==> src/rtl/fetch_sequencer.sv <==
// Instruction fetch sequencer: IDLE -> FETCH -> LOAD -> EXEC loop with halt and branch handling.
// Optional memory timeout enabled by defining FETCH_TIMEOUT_EN.
module fetch_sequencer #(
  parameter int PC_WIDTH    = 8,
  parameter int MEM_TIMEOUT = 15
) (
  input  logic                clk,
  input  logic                reset,
  output logic                mem_req,
  output logic [PC_WIDTH-1:0] mem_addr,
  input  logic                mem_ack,
  input  logic [7:0]          mem_data,
  output logic [7:0]          instruction,
  output logic                LoadIR,
  input  logic                exec_done,
  input  logic                branch_taken,
  input  logic [PC_WIDTH-1:0] branch_target,
  input  logic                halt,
  output logic [PC_WIDTH-1:0] pc,
  output logic                fetch_error
);

  localparam logic [2:0] IDLE   = 3'd0;
  localparam logic [2:0] FETCH  = 3'd1;
  localparam logic [2:0] LOAD   = 3'd2;
  localparam logic [2:0] EXEC   = 3'd3;
  localparam logic [2:0] HALTED = 3'd4;
  localparam logic [2:0] ERROR  = 3'd5;

  if (MEM_TIMEOUT < 1 || MEM_TIMEOUT > 255) begin : g_bad_timeout
    $error("fetch_sequencer: MEM_TIMEOUT must be in 1..255");
  end

  logic [2:0] state;
  logic [2:0] next_state;
  logic       timeout_hit;

  assign mem_addr = pc;

  // Next-state decode; halt is only consulted when leaving IDLE or completing EXEC
  always_comb begin
    next_state = state;
    case (state)
      IDLE: begin
        if (halt) next_state = HALTED;
        else      next_state = FETCH;
      end
      FETCH: begin
        if (mem_ack)          next_state = LOAD;
        else if (timeout_hit) next_state = ERROR;
        else                  next_state = FETCH;
      end
      LOAD: next_state = EXEC;
      EXEC: begin
        if (exec_done) begin
          if (halt) next_state = HALTED;
          else      next_state = FETCH;
        end else begin
          next_state = EXEC;
        end
      end
      HALTED:  next_state = HALTED;
      ERROR:   next_state = ERROR;
      default: next_state = IDLE;
    endcase
  end

  // State, pc, latched instruction and registered strobes
  always_ff @(posedge clk or posedge reset) begin
    if (reset) begin
      state       <= IDLE;
      pc          <= {PC_WIDTH{1'b0}};
      instruction <= 8'h00;
      mem_req     <= 1'b0;
      LoadIR      <= 1'b0;
    end else begin
      state   <= next_state;
      mem_req <= (next_state == FETCH);
      LoadIR  <= (next_state == LOAD);
      if (state == FETCH && mem_ack) begin
        instruction <= mem_data;
      end else begin
        instruction <= instruction;
      end
      if (state == EXEC && exec_done) begin
        pc <= branch_taken ? branch_target : pc + PC_WIDTH'(1);
      end else begin
        pc <= pc;
      end
    end
  end

`ifdef FETCH_TIMEOUT_EN
  localparam logic [7:0] TIMEOUT_LAST = 8'(MEM_TIMEOUT - 1);

  logic [7:0] timeout_cnt;
  logic       error_flag;

  assign timeout_hit = (timeout_cnt == TIMEOUT_LAST);
  assign fetch_error = error_flag;

  // Counts unacknowledged FETCH cycles; held at zero outside FETCH so every entry starts fresh
  always_ff @(posedge clk or posedge reset) begin
    if (reset) begin
      timeout_cnt <= 8'd0;
      error_flag  <= 1'b0;
    end else begin
      if (state == FETCH && !mem_ack) begin
        timeout_cnt <= timeout_cnt + 8'd1;
      end else begin
        timeout_cnt <= 8'd0;
      end
      if (state == FETCH && next_state == ERROR) begin
        error_flag <= 1'b1;
      end else begin
        error_flag <= error_flag;
      end
    end
  end
`else
  assign timeout_hit = 1'b0;
  assign fetch_error = 1'b0;
`endif

endmodule

==> config.mk <==
export PLATFORM = asap7
export DESIGN_NAME = fetch_sequencer
export DESIGN_NICKNAME = d
export VERILOG_FILES = /design/src/rtl/fetch_sequencer.sv
export SDC_FILE = /design/constraint.sdc
export NUM_CORES = 1
export LEC_CHECK = 0
export BUFFER_PORTS_ARGS = -buffer_cell BUFx2_ASAP7_75t_R
export CAP_MARGIN = 20
export CORE_MARGIN = 0.5
export CORE_UTILIZATION = 45
export CORNER = BC
export CTS_CLUSTER_DIAMETER = 50
export CTS_CLUSTER_SIZE = 30
export DETAILED_ROUTE_END_ITERATION = 7
export PLACE_DENSITY = 0.75
export SLEW_MARGIN = 20
export SYNTH_ARGS = -nofsm -noshare
export SYNTH_HDL_FRONTEND = slang
export SYNTH_SLANG_ARGS = --single-unit
==> constraint.sdc <==
# times in ps, capacitances in fF
create_clock -name clk -period 170 [get_ports clk]
set_input_delay 17 -clock clk [delete_from_list [all_inputs] [get_ports clk]]
set_output_delay 17 -clock clk [all_outputs]
set_load 3 [all_outputs]
## Word level (Yosys, flattened, before mapping)

Index checks and enable logic that the tools add are counted.

| word-level totals | value |
|---|---|
| register bits | 21 |
| input port bits | 22 |
| output and inout port bits | 27 |
| word-level logic and storage cells | 21 |

| operators by class | value |
|---|---|
| $add $sub $neg | 1 |
| equality and inequality tests | 7 |
| mux-type cells | 5 |
| reduce and logical (&&, ||, !) cells | 3 |

Operators by type and width:

| kind | count |
|---|---|
| 3-bit case mux with 6 select lines | 1 |
| 3-bit by 2-bit == test with 1-bit output (second input constant) | 3 |
| 8-bit by 1-bit adder with 8-bit output (second input constant) | 1 |
| 8-bit two-way mux | 1 |
| 3-bit by 1-bit == test with 1-bit output (second input constant) | 2 |
| 3-bit == test (second input constant) | 2 |
| 3-bit two-way mux | 2 |
| 3-bit zero test | 1 |
| 1-bit logical AND | 2 |
| 2-bit two-way mux | 1 |

## Longest topological paths before layout

Gate-level depths: netlist of the first run.

| depth | value |
|---|---|
| depth in word-level cells | 4 |
| depth in mapped cells | 5 |
| depth with buffers taken out | 4 |

## Worst setup path after synthesis of the first run

OpenSTA, ideal clock, no wires.

| timing | value |
|---|---|
| path kind | reg2reg |
| start | register pc[4], in the netlist mem_addr[4] |
| end | register pc[7], in the netlist mem_addr[7] |
| setup time | 14.7 ps |
| data arrival time | 148.1 ps |
| data required time | 155.3 ps |
| setup slack | 7.2 ps |
| cell stages (with the launch flop) | 5 |
| buffers on the path | 0 |
| period minus slack after synthesis | 162.8 ps |
| path through | DFFASRHQNx1 INVx1 AND5x1 AO32x1 AO22x2 |

| between the ends | value |
|---|---|
| longest elaborated chain between the ends | 2 |

Ends and longest elaborated chain:

| item | line | RTL |
|---|---|---|
| start: declaration | 19 | `output logic [PC_WIDTH-1:0] pc,` |
| start signal: assignment | 72 | `pc <= {PC_WIDTH{1'b0}};` |
| start signal: assignment | 86 | `pc <= branch_taken ? branch_target : pc + PC_WIDTH'(1);` |
| start signal: assignment | 88 | `pc <= pc;` |
| 8-bit by 1-bit adder with 8-bit output | 86 |  |
| 8-bit two-way mux | 86 |  |

No other way between the ends.
A chain may end at the register's enable or synchronous reset.

## Final worst setup path of the first run

| timing | value |
|---|---|
| start | register pc[1], in the netlist mem_addr[1] |
| end | register pc[5], in the netlist mem_addr[5] |

The elaborated chain is that of the path after synthesis.

==> flow_metrics.env, run 1 <==
export IMPL_grt_max_degree=22
export IMPL_post_dp_hpwl_um=270
export IMPL_max_freq_mhz=6030
export IMPL_period_minus_slack_ps=166
export IMPL_ir_drop_mv=8.35
export IMPL_critPathLaunch="mem_addr[1]"
export IMPL_path_max_fanout=6
export IMPL_area_growth_pct=32.9
export IMPL_wl_per_cell_um=1.39
export IMPL_synth_comb_area_leader="compound AO/OA/AOI/OAI gates"
export IMPL_grt_ovfl_total=0
export IMPL_synth_simple_area_share_pct=17.8
export IMPL_fin_nets=225
export IMPL_slowest_stage="DFFASRHQNx1"
export IMPL_cts_htree_levels=1
export IMPL_clk_insertion_delay_late_ps=35
export IMPL_yosysSeqAreaShare_pct=45.8
export IMPL_io_pins=49
export IMPL_drv_slew=0
export IMPL_slew_headroom_pct=60.7
export IMPL_syn_instance_count=133
export IMPL_fp_dieW_um=7.22
export IMPL_outcome="complete, no violations"
export IMPL_cts_buffers=3
export IMPL_synth_seq_cells=21
export IMPL_worstReg2RegStart="mem_addr[1]"
export IMPL_portBuffers=47
export IMPL_worst_path_largest_cell_delay_ps=54
export IMPL_wl_m4_um=24
export IMPL_clk_pin_slew_worst_paths_ps=26
export IMPL_top_layer_used="M5"
export IMPL_path_common_cell="OR4x2"
export IMPL_endpoint_kind="flop"
export IMPL_yosys_warnings=1
export IMPL_drive_gt1_share_pct=46.5
export IMPL_track_usage_pct=8.79
export IMPL_crit_required_ps=191
export IMPL_power_per_cell_area_nw_per_um2=22400
export IMPL_synth_compound_area_share_pct=22.1
export IMPL_gp_congestion=0.479
export IMPL_vias=1442
export IMPL_ant_nets=0
export IMPL_place_area_um2=22.5
export IMPL_finalHoldViolCount=0
export IMPL_criticalPathCategory="flop to flop"
export IMPL_clockRootBuffer="BUFx2"
export IMPL_min_path_type="input port to flop"
export IMPL_grt_pass1_wl_um=575
export IMPL_dr_wl_m3_um=174
export IMPL_drc=0
export IMPL_crit_arrival_ps=187
export IMPL_p_leak_nw=12.8
export IMPL_finalCritPeriodShare_pct=97.6
export IMPL_synthXorXnorAreaFrac_pct=0
export IMPL_m2_length_um=118
export IMPL_cts_path_max_buffers=2
export IMPL_synth_area_um2=17.4
export IMPL_via_per_inst=5.86
export IMPL_r2r_slack_ps=4
export IMPL_avgSynthCellArea_um2=0.131
export IMPL_path_cells="OR4x2 -> OR4x2 -> AO21x1 -> NAND2x1"
export IMPL_core_region_area_um2=36.6
export IMPL_wirelength_um=343
export IMPL_maxCapViolCount=0
export IMPL_numClockSinks=21
export IMPL_first_global_vias=1423
export IMPL_drtPass1Iterations=2
export IMPL_skew_ps=3.26
export IMPL_drtIter0Drc=33
export IMPL_synth_adder_area_share_pct=0
export IMPL_rsz0062_at_grt="no"
export IMPL_cts_tree="built"
export IMPL_dieArea_um2=52.1
export IMPL_worstHoldStart="branch_target[5]"
export IMPL_worstSetupStartpointType="flop"
export IMPL_rows=22
export IMPL_ys_types=30
export IMPL_start_util_pct=47.6
export IMPL_diodes=0
export IMPL_setup_viol_count_final=0
export IMPL_worstMarginPinSlew_ps=126
export IMPL_fin_area_um2=23.1
export IMPL_die_h_um=7.22
export IMPL_tns_ps=0
==> synthesized netlist by cell type (all sizes together) <==
cell       count  area share (%)
AND2           2             1.0
AND3           5             2.5
AND4           2             1.3
AND5           1            0.67
AO21          10             5.0
AO22           3             2.3
AO32           1            0.67
AOI22          4             3.4
BUF           13             6.0
DFFASRHQN     21              46
INV           30             7.8
NAND2          3             1.5
NOR2           1            0.50
OA21          10             5.9
OA211          1            0.67
OAI21          5             3.4
OAI22          1            0.84
OR2            9             4.7
OR3            3             1.8
OR4            6             3.9
TIEHI          1            0.25
TIELO          1            0.25
==> worst max-delay path: cells and delay by family (launching register included) <==
kind	cells	cell delay (ps)
AOI/OAI and AO/OA	1	16
DFF	1	54
and+or+nand+nor	3	82
==> where the power goes <==
part | internal, mW | total, mW | switching (mW)
Combinational | 0.0963 | 0.205 | 0.109
Sequential | 0.211 | 0.225 | 0.0142
Clock | 0.0316 | 0.0872 | 0.0557
==> final cells by class <==
type	count	area [um2]
Clock buffer	4	0.292
Fill cell	204	13.4
Inverter	30	1.36
Multi-Input combinational cell	67	6.94
Sequential cell	21	7.96
Tap cell	44	1.28
Tie cell	22	0.962
Timing Repair Buffer	58	4.33
==> kinds of logic after synthesis <==
group,count (synthesis)
other,2
AND/OR/NAND/NOR,32
flip-flops,21
AO/OA/AOI/OAI,35
buffers and inverters,43
==> through the flow <==
step	setup slack, ps	power [mW]	hold WS, ps	utilization, %	cells
global placement	11.5	0.431	33.5	61.6	238
global route	1.39	0.532	3.03	63.2	246
floorplan	7.21	0.365	18.0	-	153
detailed placement	9.82	0.434	34.5	61.6	238
finish	4.12	0.518	3.80	63.2	246
CTS	5.97	0.520	2.89	63.2	246
==> what timing repair did <==
| action | in CTS | in global routing |
|---|---|---|
| hold buffers | 4 | 0 |
| hold endpoints to repair | 4 | 0 |
| gates resized for setup | 0 | 0 |
| endpoints found under the setup margin | 0 | 0 |
| setup buffers | 0 | 0 |
==> per-layer routing <==
layer	vias up	global-route usage, %
M6	0	0
M4	40	2.99
M7	-	0
M5	0	3.87
M1	542	-
M3	94	18.6
M2	766	17.6
==> cell usage in the layout (no fill, tap or decap), drive strengths merged <==
| cell type | n |
|---|---|
| TIEHI | 21 |
| OA211 | 1 |
| OR3 | 3 |
| OA21 | 10 |
| AND3 | 5 |
| NOR2 | 1 |
| AND2 | 2 |
| INV | 30 |
| AND5 | 1 |
| AO21 | 10 |
| OR2 | 9 |
| TIELO | 1 |
| OR4 | 6 |
| AOI22 | 4 |
| DFFASRHQN | 21 |
| AND4 | 2 |
| AO32 | 1 |
| AO22 | 3 |
| BUF | 62 |
| OAI21 | 5 |
| NAND2 | 3 |
| OAI22 | 1 |
==> registers in the layout (all words and copies together), names as in the netlist <==
signal	cells
mem_addr	8
mem_req	1
instruction	8
state	3
LoadIR	1
==> worst paths after layout <==
check | cells after the start | endpoint
max in group asynchronous | 2 | state[0]
setup reg to reg | 4 | mem_addr[5]
hold / removal | 4 | mem_addr[5]
setup / recovery | 4 | mem_addr[5]
hold reg to reg | 1 | mem_addr[3]
min in group asynchronous | 2 | mem_addr[2]
No activity file was read; power rests on OpenSTA's default activity.
==> run 2, diff against run 1 <==
REMOVE_ABC_BUFFERS = 1   (was not set)
==> flow_metrics.env, run 2 (synthesis gave the netlist of run 1 again) <==
export IMPL_cts_buffers=3
export IMPL_final_common_cell="BUFx2"
export IMPL_period_minus_slack_ps=166
export IMPL_core_region_area_um2=36.6
export IMPL_post_dp_hpwl_um=259
export IMPL_skew_ps=3.09
export IMPL_worstMarginPinSlew_ps=126
export IMPL_io_pins=49
export IMPL_drtPass1Iterations=2
export IMPL_min_path_cells=4
export IMPL_vias=1403
export IMPL_drtIter0Drc=29
export IMPL_start_util_pct=47.6
export IMPL_reg2regPathDepth=4
export IMPL_wl_per_cell_um=1.37
export IMPL_fill_cells=208
export IMPL_outcome="complete, no violations"
export IMPL_criticalPathCategory="flop to flop"
export IMPL_crit_arrival_ps=189
export IMPL_intPower_mw=0.370
export IMPL_clk_pin_slew_worst_paths_ps=27
export IMPL_wirelength_um=339
export IMPL_dr_wl_m3_um=167
export IMPL_via_per_inst=5.68
export IMPL_wl_m4_um=28
export IMPL_area_growth_pct=34.4
export IMPL_power_per_cell_area_nw_per_um2=23600
export IMPL_ant_nets=0
export IMPL_gp_congestion=0.485
export IMPL_rsz0062_at_grt="no"
export IMPL_cts_repair_resize_count=0
export IMPL_pwr_share_seq_pct=41.0
export IMPL_cts_tree="built"
export IMPL_diodes=0
export IMPL_layout_setup_ws_ps=3.69
export IMPL_clkPwrFrac_pct=22.3
export IMPL_finalHoldViolCount=0
export IMPL_p_sw_mw=0.182
export IMPL_clockRootBuffer="BUFx2"
export IMPL_cts_path_max_buffers=2
export IMPL_clk_insertion_delay_late_ps=35
export IMPL_endpoint_kind="flop"
export IMPL_ir_drop_mv=7.53
export IMPL_p_sw_share_pct=32.9
export IMPL_m2_length_um=117
export IMPL_dieArea_um2=52.1
export IMPL_numClockSinks=21
export IMPL_most_common_layout_cells="BUFx2 (54), INVx1 (27), DFFASRHQNx1 (21), TIEHIx1 (21)"
export IMPL_stdcell_count=247
export IMPL_drive_gt1_share_pct=46.8
export IMPL_worstSetupStartpointType="flop"
export IMPL_crit_required_ps=193
export IMPL_grt_ovfl_total=0
export IMPL_p_comb_share_pct=36.7
export IMPL_die_h_um=7.22
export IMPL_path_max_fanout=5
export IMPL_fin_nets=226
export IMPL_post_place_cells=237
export IMPL_grt_pass1_wl_um=550
export IMPL_first_global_vias=1337
export IMPL_setup_viol_count_final=0
export IMPL_drc=0
export IMPL_dp_slack_ps=6.55
export IMPL_grt_max_degree=22
export IMPL_rows=22
export IMPL_slew_headroom_pct=60.8
export IMPL_p_leak_nw=13.1
export IMPL_portBuffers=47
export IMPL_p_total_mw=0.552
export IMPL_track_usage_pct=8.77
export IMPL_fp_dieW_um=7.22
export IMPL_maxCapViolCount=0
export IMPL_max_freq_mhz=6010
export IMPL_min_path_type="input port to flop"
export IMPL_finalCritPeriodShare_pct=97.8
export IMPL_cts_htree_levels=1
export IMPL_drv_slew=0
run 2: cell types whose count changed in the layout (fill, tap and decap cells not counted), sizes merged:
| cell | delta |
|---|---|
| BUF | +1 |
run 2: cell type report:
type	instances	area, um2	share of cell area [%]
repair buffers	59	4.42	18.9
tie cells	22	0.962	4.12
multi-input cells	67	6.94	29.7
clock buffers	4	0.452	1.93
flip-flops and latches	21	7.96	34.1
well taps	44	1.28	5.49
inverters	30	1.36	5.80
run 2: critical path, stage by stage (launching register included):
cell	delay [ps]
DFFASRHQNx1	55
OR4x2	41
OR4x2	32
AO21x1	17
NAND2x1	8
run 2: what timing repair did:
action                                  CTS  global route
endpoints found under the setup margin    0             1
hold buffers                              4             0
endpoints found under the hold margin     4             0
setup buffers                             0             2
run 2: final timing paths:
check	start	to	slack, ps
max	mem_addr[1]	mem_addr[5]	4
min	branch_target[5]	mem_addr[5]	3
max reg2reg	mem_addr[1]	mem_addr[5]	4
min reg2reg	mem_addr[3]	mem_addr[3]	42
max in group asynchronous	reset	mem_addr[2]	141
min in group asynchronous	reset	state[1]	9
run 2: power groups by stage:
stage | Clock (mW) | Combinational [mW] | Sequential, mW
global placement | 0 | 0.199 | 0.231
global route | 0.130 | 0.210 | 0.228
floorplan | 0 | 0.129 | 0.230
detailed placement | 0 | 0.201 | 0.232
CTS | 0.124 | 0.204 | 0.226
finish | 0.123 | 0.203 | 0.226
run 2: metrics by stage:
step                      hold slack, ps  instance area [um2]  util (%)  setup TNS (ps)
after floorplan                     18.0                 17.2         -           -1.62
after global placement              32.6                 22.5      61.4               0
after detailed placement            33.3                 22.5      61.4               0
after CTS                           1.51                 23.2      63.4               0
after global routing                2.19                 23.4      63.9               0
final                               3.28                 23.4      63.9               0
run 2: layer usage:
| metal | GRT usage, % | part of all wire [%] | vias up |
|---|---|---|---|
| M3 | 17.3 | 49 | 102 |
| M5 | 5.02 | 7.7 | 0 |
| M7 | 0 | 0 | - |
| M6 | 0 | 0 | 0 |
| M2 | 18.5 | 35 | 717 |
| M4 | 2.57 | 8.3 | 40 |
| M1 | - | - | 544 |
==> run 3, diff against run 2 <==
GPL_TIMING_DRIVEN = 0   (was not set)
clock period = 200 ps   (was 170 ps; I/O delays follow)
==> flow_metrics.env, run 3 (synthesis gave the netlist of run 1 again) <==
export IMPL_core_region_area_um2=36.6
export IMPL_path_max_fanout=11
export IMPL_dp_slack_ps=28.6
export IMPL_grt_max_degree=22
export IMPL_numClockSinks=21
export IMPL_power_per_cell_area_nw_per_um2=19400
export IMPL_portBuffers=47
export IMPL_tns_ps=0
export IMPL_ir_drop_mv=6.37
export IMPL_drtPass1Iterations=2
export IMPL_skew_ps=3.58
export IMPL_cts_htree_levels=1
export IMPL_worstSetupStartpointType="flop"
export IMPL_wirelength_um=326
export IMPL_first_global_vias=1347
export IMPL_drc=0
export IMPL_io_pins=49
export IMPL_maxCapViolCount=0
export IMPL_via_per_inst=5.67
export IMPL_finalCritPeriodShare_pct=88.0
export IMPL_drv_slew=0
export IMPL_vias=1354
export IMPL_layout_setup_ws_ps=24.0
export IMPL_final_common_cell="BUFx2"
export IMPL_ant_nets=0
export IMPL_setup_viol_count_final=0
export IMPL_post_dp_hpwl_um=257
export IMPL_worst_path_largest_cell_delay_ps=59
export IMPL_endpoint_kind="flop"
export IMPL_path_cells="INVx1 -> AND4x1 -> OA211x2"
export IMPL_fin_area_um2=22.5
export IMPL_place_area_um2=21.9
export IMPL_diodes=0
export IMPL_die_h_um=7.22
export IMPL_start_util_pct=47.6
export IMPL_rows=22
export IMPL_track_usage_pct=8.30
export IMPL_fp_dieW_um=7.22
export IMPL_crit_required_ps=222
export IMPL_min_path_type="input port to flop"
export IMPL_fin_nets=218
export IMPL_cts_path_max_buffers=2
export IMPL_worstMarginPinSlew_ps=126
export IMPL_slowest_stage="DFFASRHQNx1"
export IMPL_crit_arrival_ps=198
export IMPL_cts_buffers=3
export IMPL_cts_tree="built"
export IMPL_clockRootBuffer="BUFx2"
export IMPL_clk_insertion_delay_late_ps=34
export IMPL_outcome="complete, no violations"
export IMPL_rsz0062_at_grt="no"
export IMPL_criticalPathCategory="flop to flop"
export IMPL_slew_headroom_pct=60.8
export IMPL_grt_pass1_wl_um=546
export IMPL_drive_gt1_share_pct=44.6
export IMPL_cts_setup_buffers=0
export IMPL_area_growth_pct=29.4
export IMPL_period_minus_slack_ps=176
export IMPL_p_leak_nw=12.0
export IMPL_max_freq_mhz=5680
export IMPL_gp_congestion=0.481
export IMPL_wl_per_cell_um=1.36
export IMPL_clk_pin_slew_worst_paths_ps=27
export IMPL_dieArea_um2=52.1
export IMPL_grt_ovfl_total=0
export IMPL_drtIter0Drc=29
export IMPL_most_common_layout_cells="BUFx2 (55), INVx1 (27), DFFASRHQNx1 (21), TIEHIx1 (21)"
export IMPL_finalHoldViolCount=0
-- run 3: cell types whose count changed in the layout (fill, tap and decap cells not counted), sizes merged --
| cell | before | now |
|---|---|---|
| BUF | 63 | 55 |
-- run 3: worst max-delay path: cells and delay by family, from the launching register on --
family                 cells  cell delay (ps)
DFF                        1               59
and+or+nand+nor            1               54
AOI/OAI and AO/OA          1               30
buffers and inverters      1               19
-- run 3: final cells by class --
cell class              count  area, um2
fillers                   203       14.1
inverters                  30       1.36
multi-input cells          67       6.94
repair buffers             51       3.72
well taps                  44       1.28
clock buffers               4      0.292
tie cells                  22      0.962
flip-flops and latches     21       7.96
-- run 3: where the power goes --
part	internal, mW	switching, mW
Clock	0.0268	0.0473
Combinational	0.0800	0.0905
Sequential	0.179	0.0130
-- run 3: repair_timing --
item | in CTS | in global routing
endpoints found under the hold margin | 3 | 1
hold buffers | 3 | 1
gates resized for setup | 0 | 0
-- run 3: stage by stage --
step	power, mW	instances	utilization (%)	hold slack, ps
floorplan	0.305	140	-	21.0
global placement	0.364	231	60.0	35.5
detailed placement	0.366	231	60.0	35.9
CTS	0.439	238	61.4	0.371
global route	0.450	239	61.6	5.24
finish	0.437	239	61.6	5.73
-- run 3: path summary, 6_finish.rpt --
path	end	slack (ps)	from	depth (start not counted)
min reg2reg	mem_addr[3]	41	mem_addr[3]	1
max	mem_addr[0]	24	state[0]	3
min	mem_addr[5]	6	branch_target[5]	4
max reg2reg	mem_addr[0]	24	state[0]	3
max in group asynchronous	instruction[7]	167	reset	2
min in group asynchronous	state[1]	13	reset	2
-- run 3: per-layer routing --
metal | routed length [um] | track usage, % | up-vias
M1 | - | - | 528
M2 | 123 | 18.8 | 710
M3 | 163 | 16.7 | 80
M4 | 18 | 1.91 | 36
M5 | 20 | 3.35 | 0
M6 | 0 | 0 | 0
M7 | 0 | 0 | -
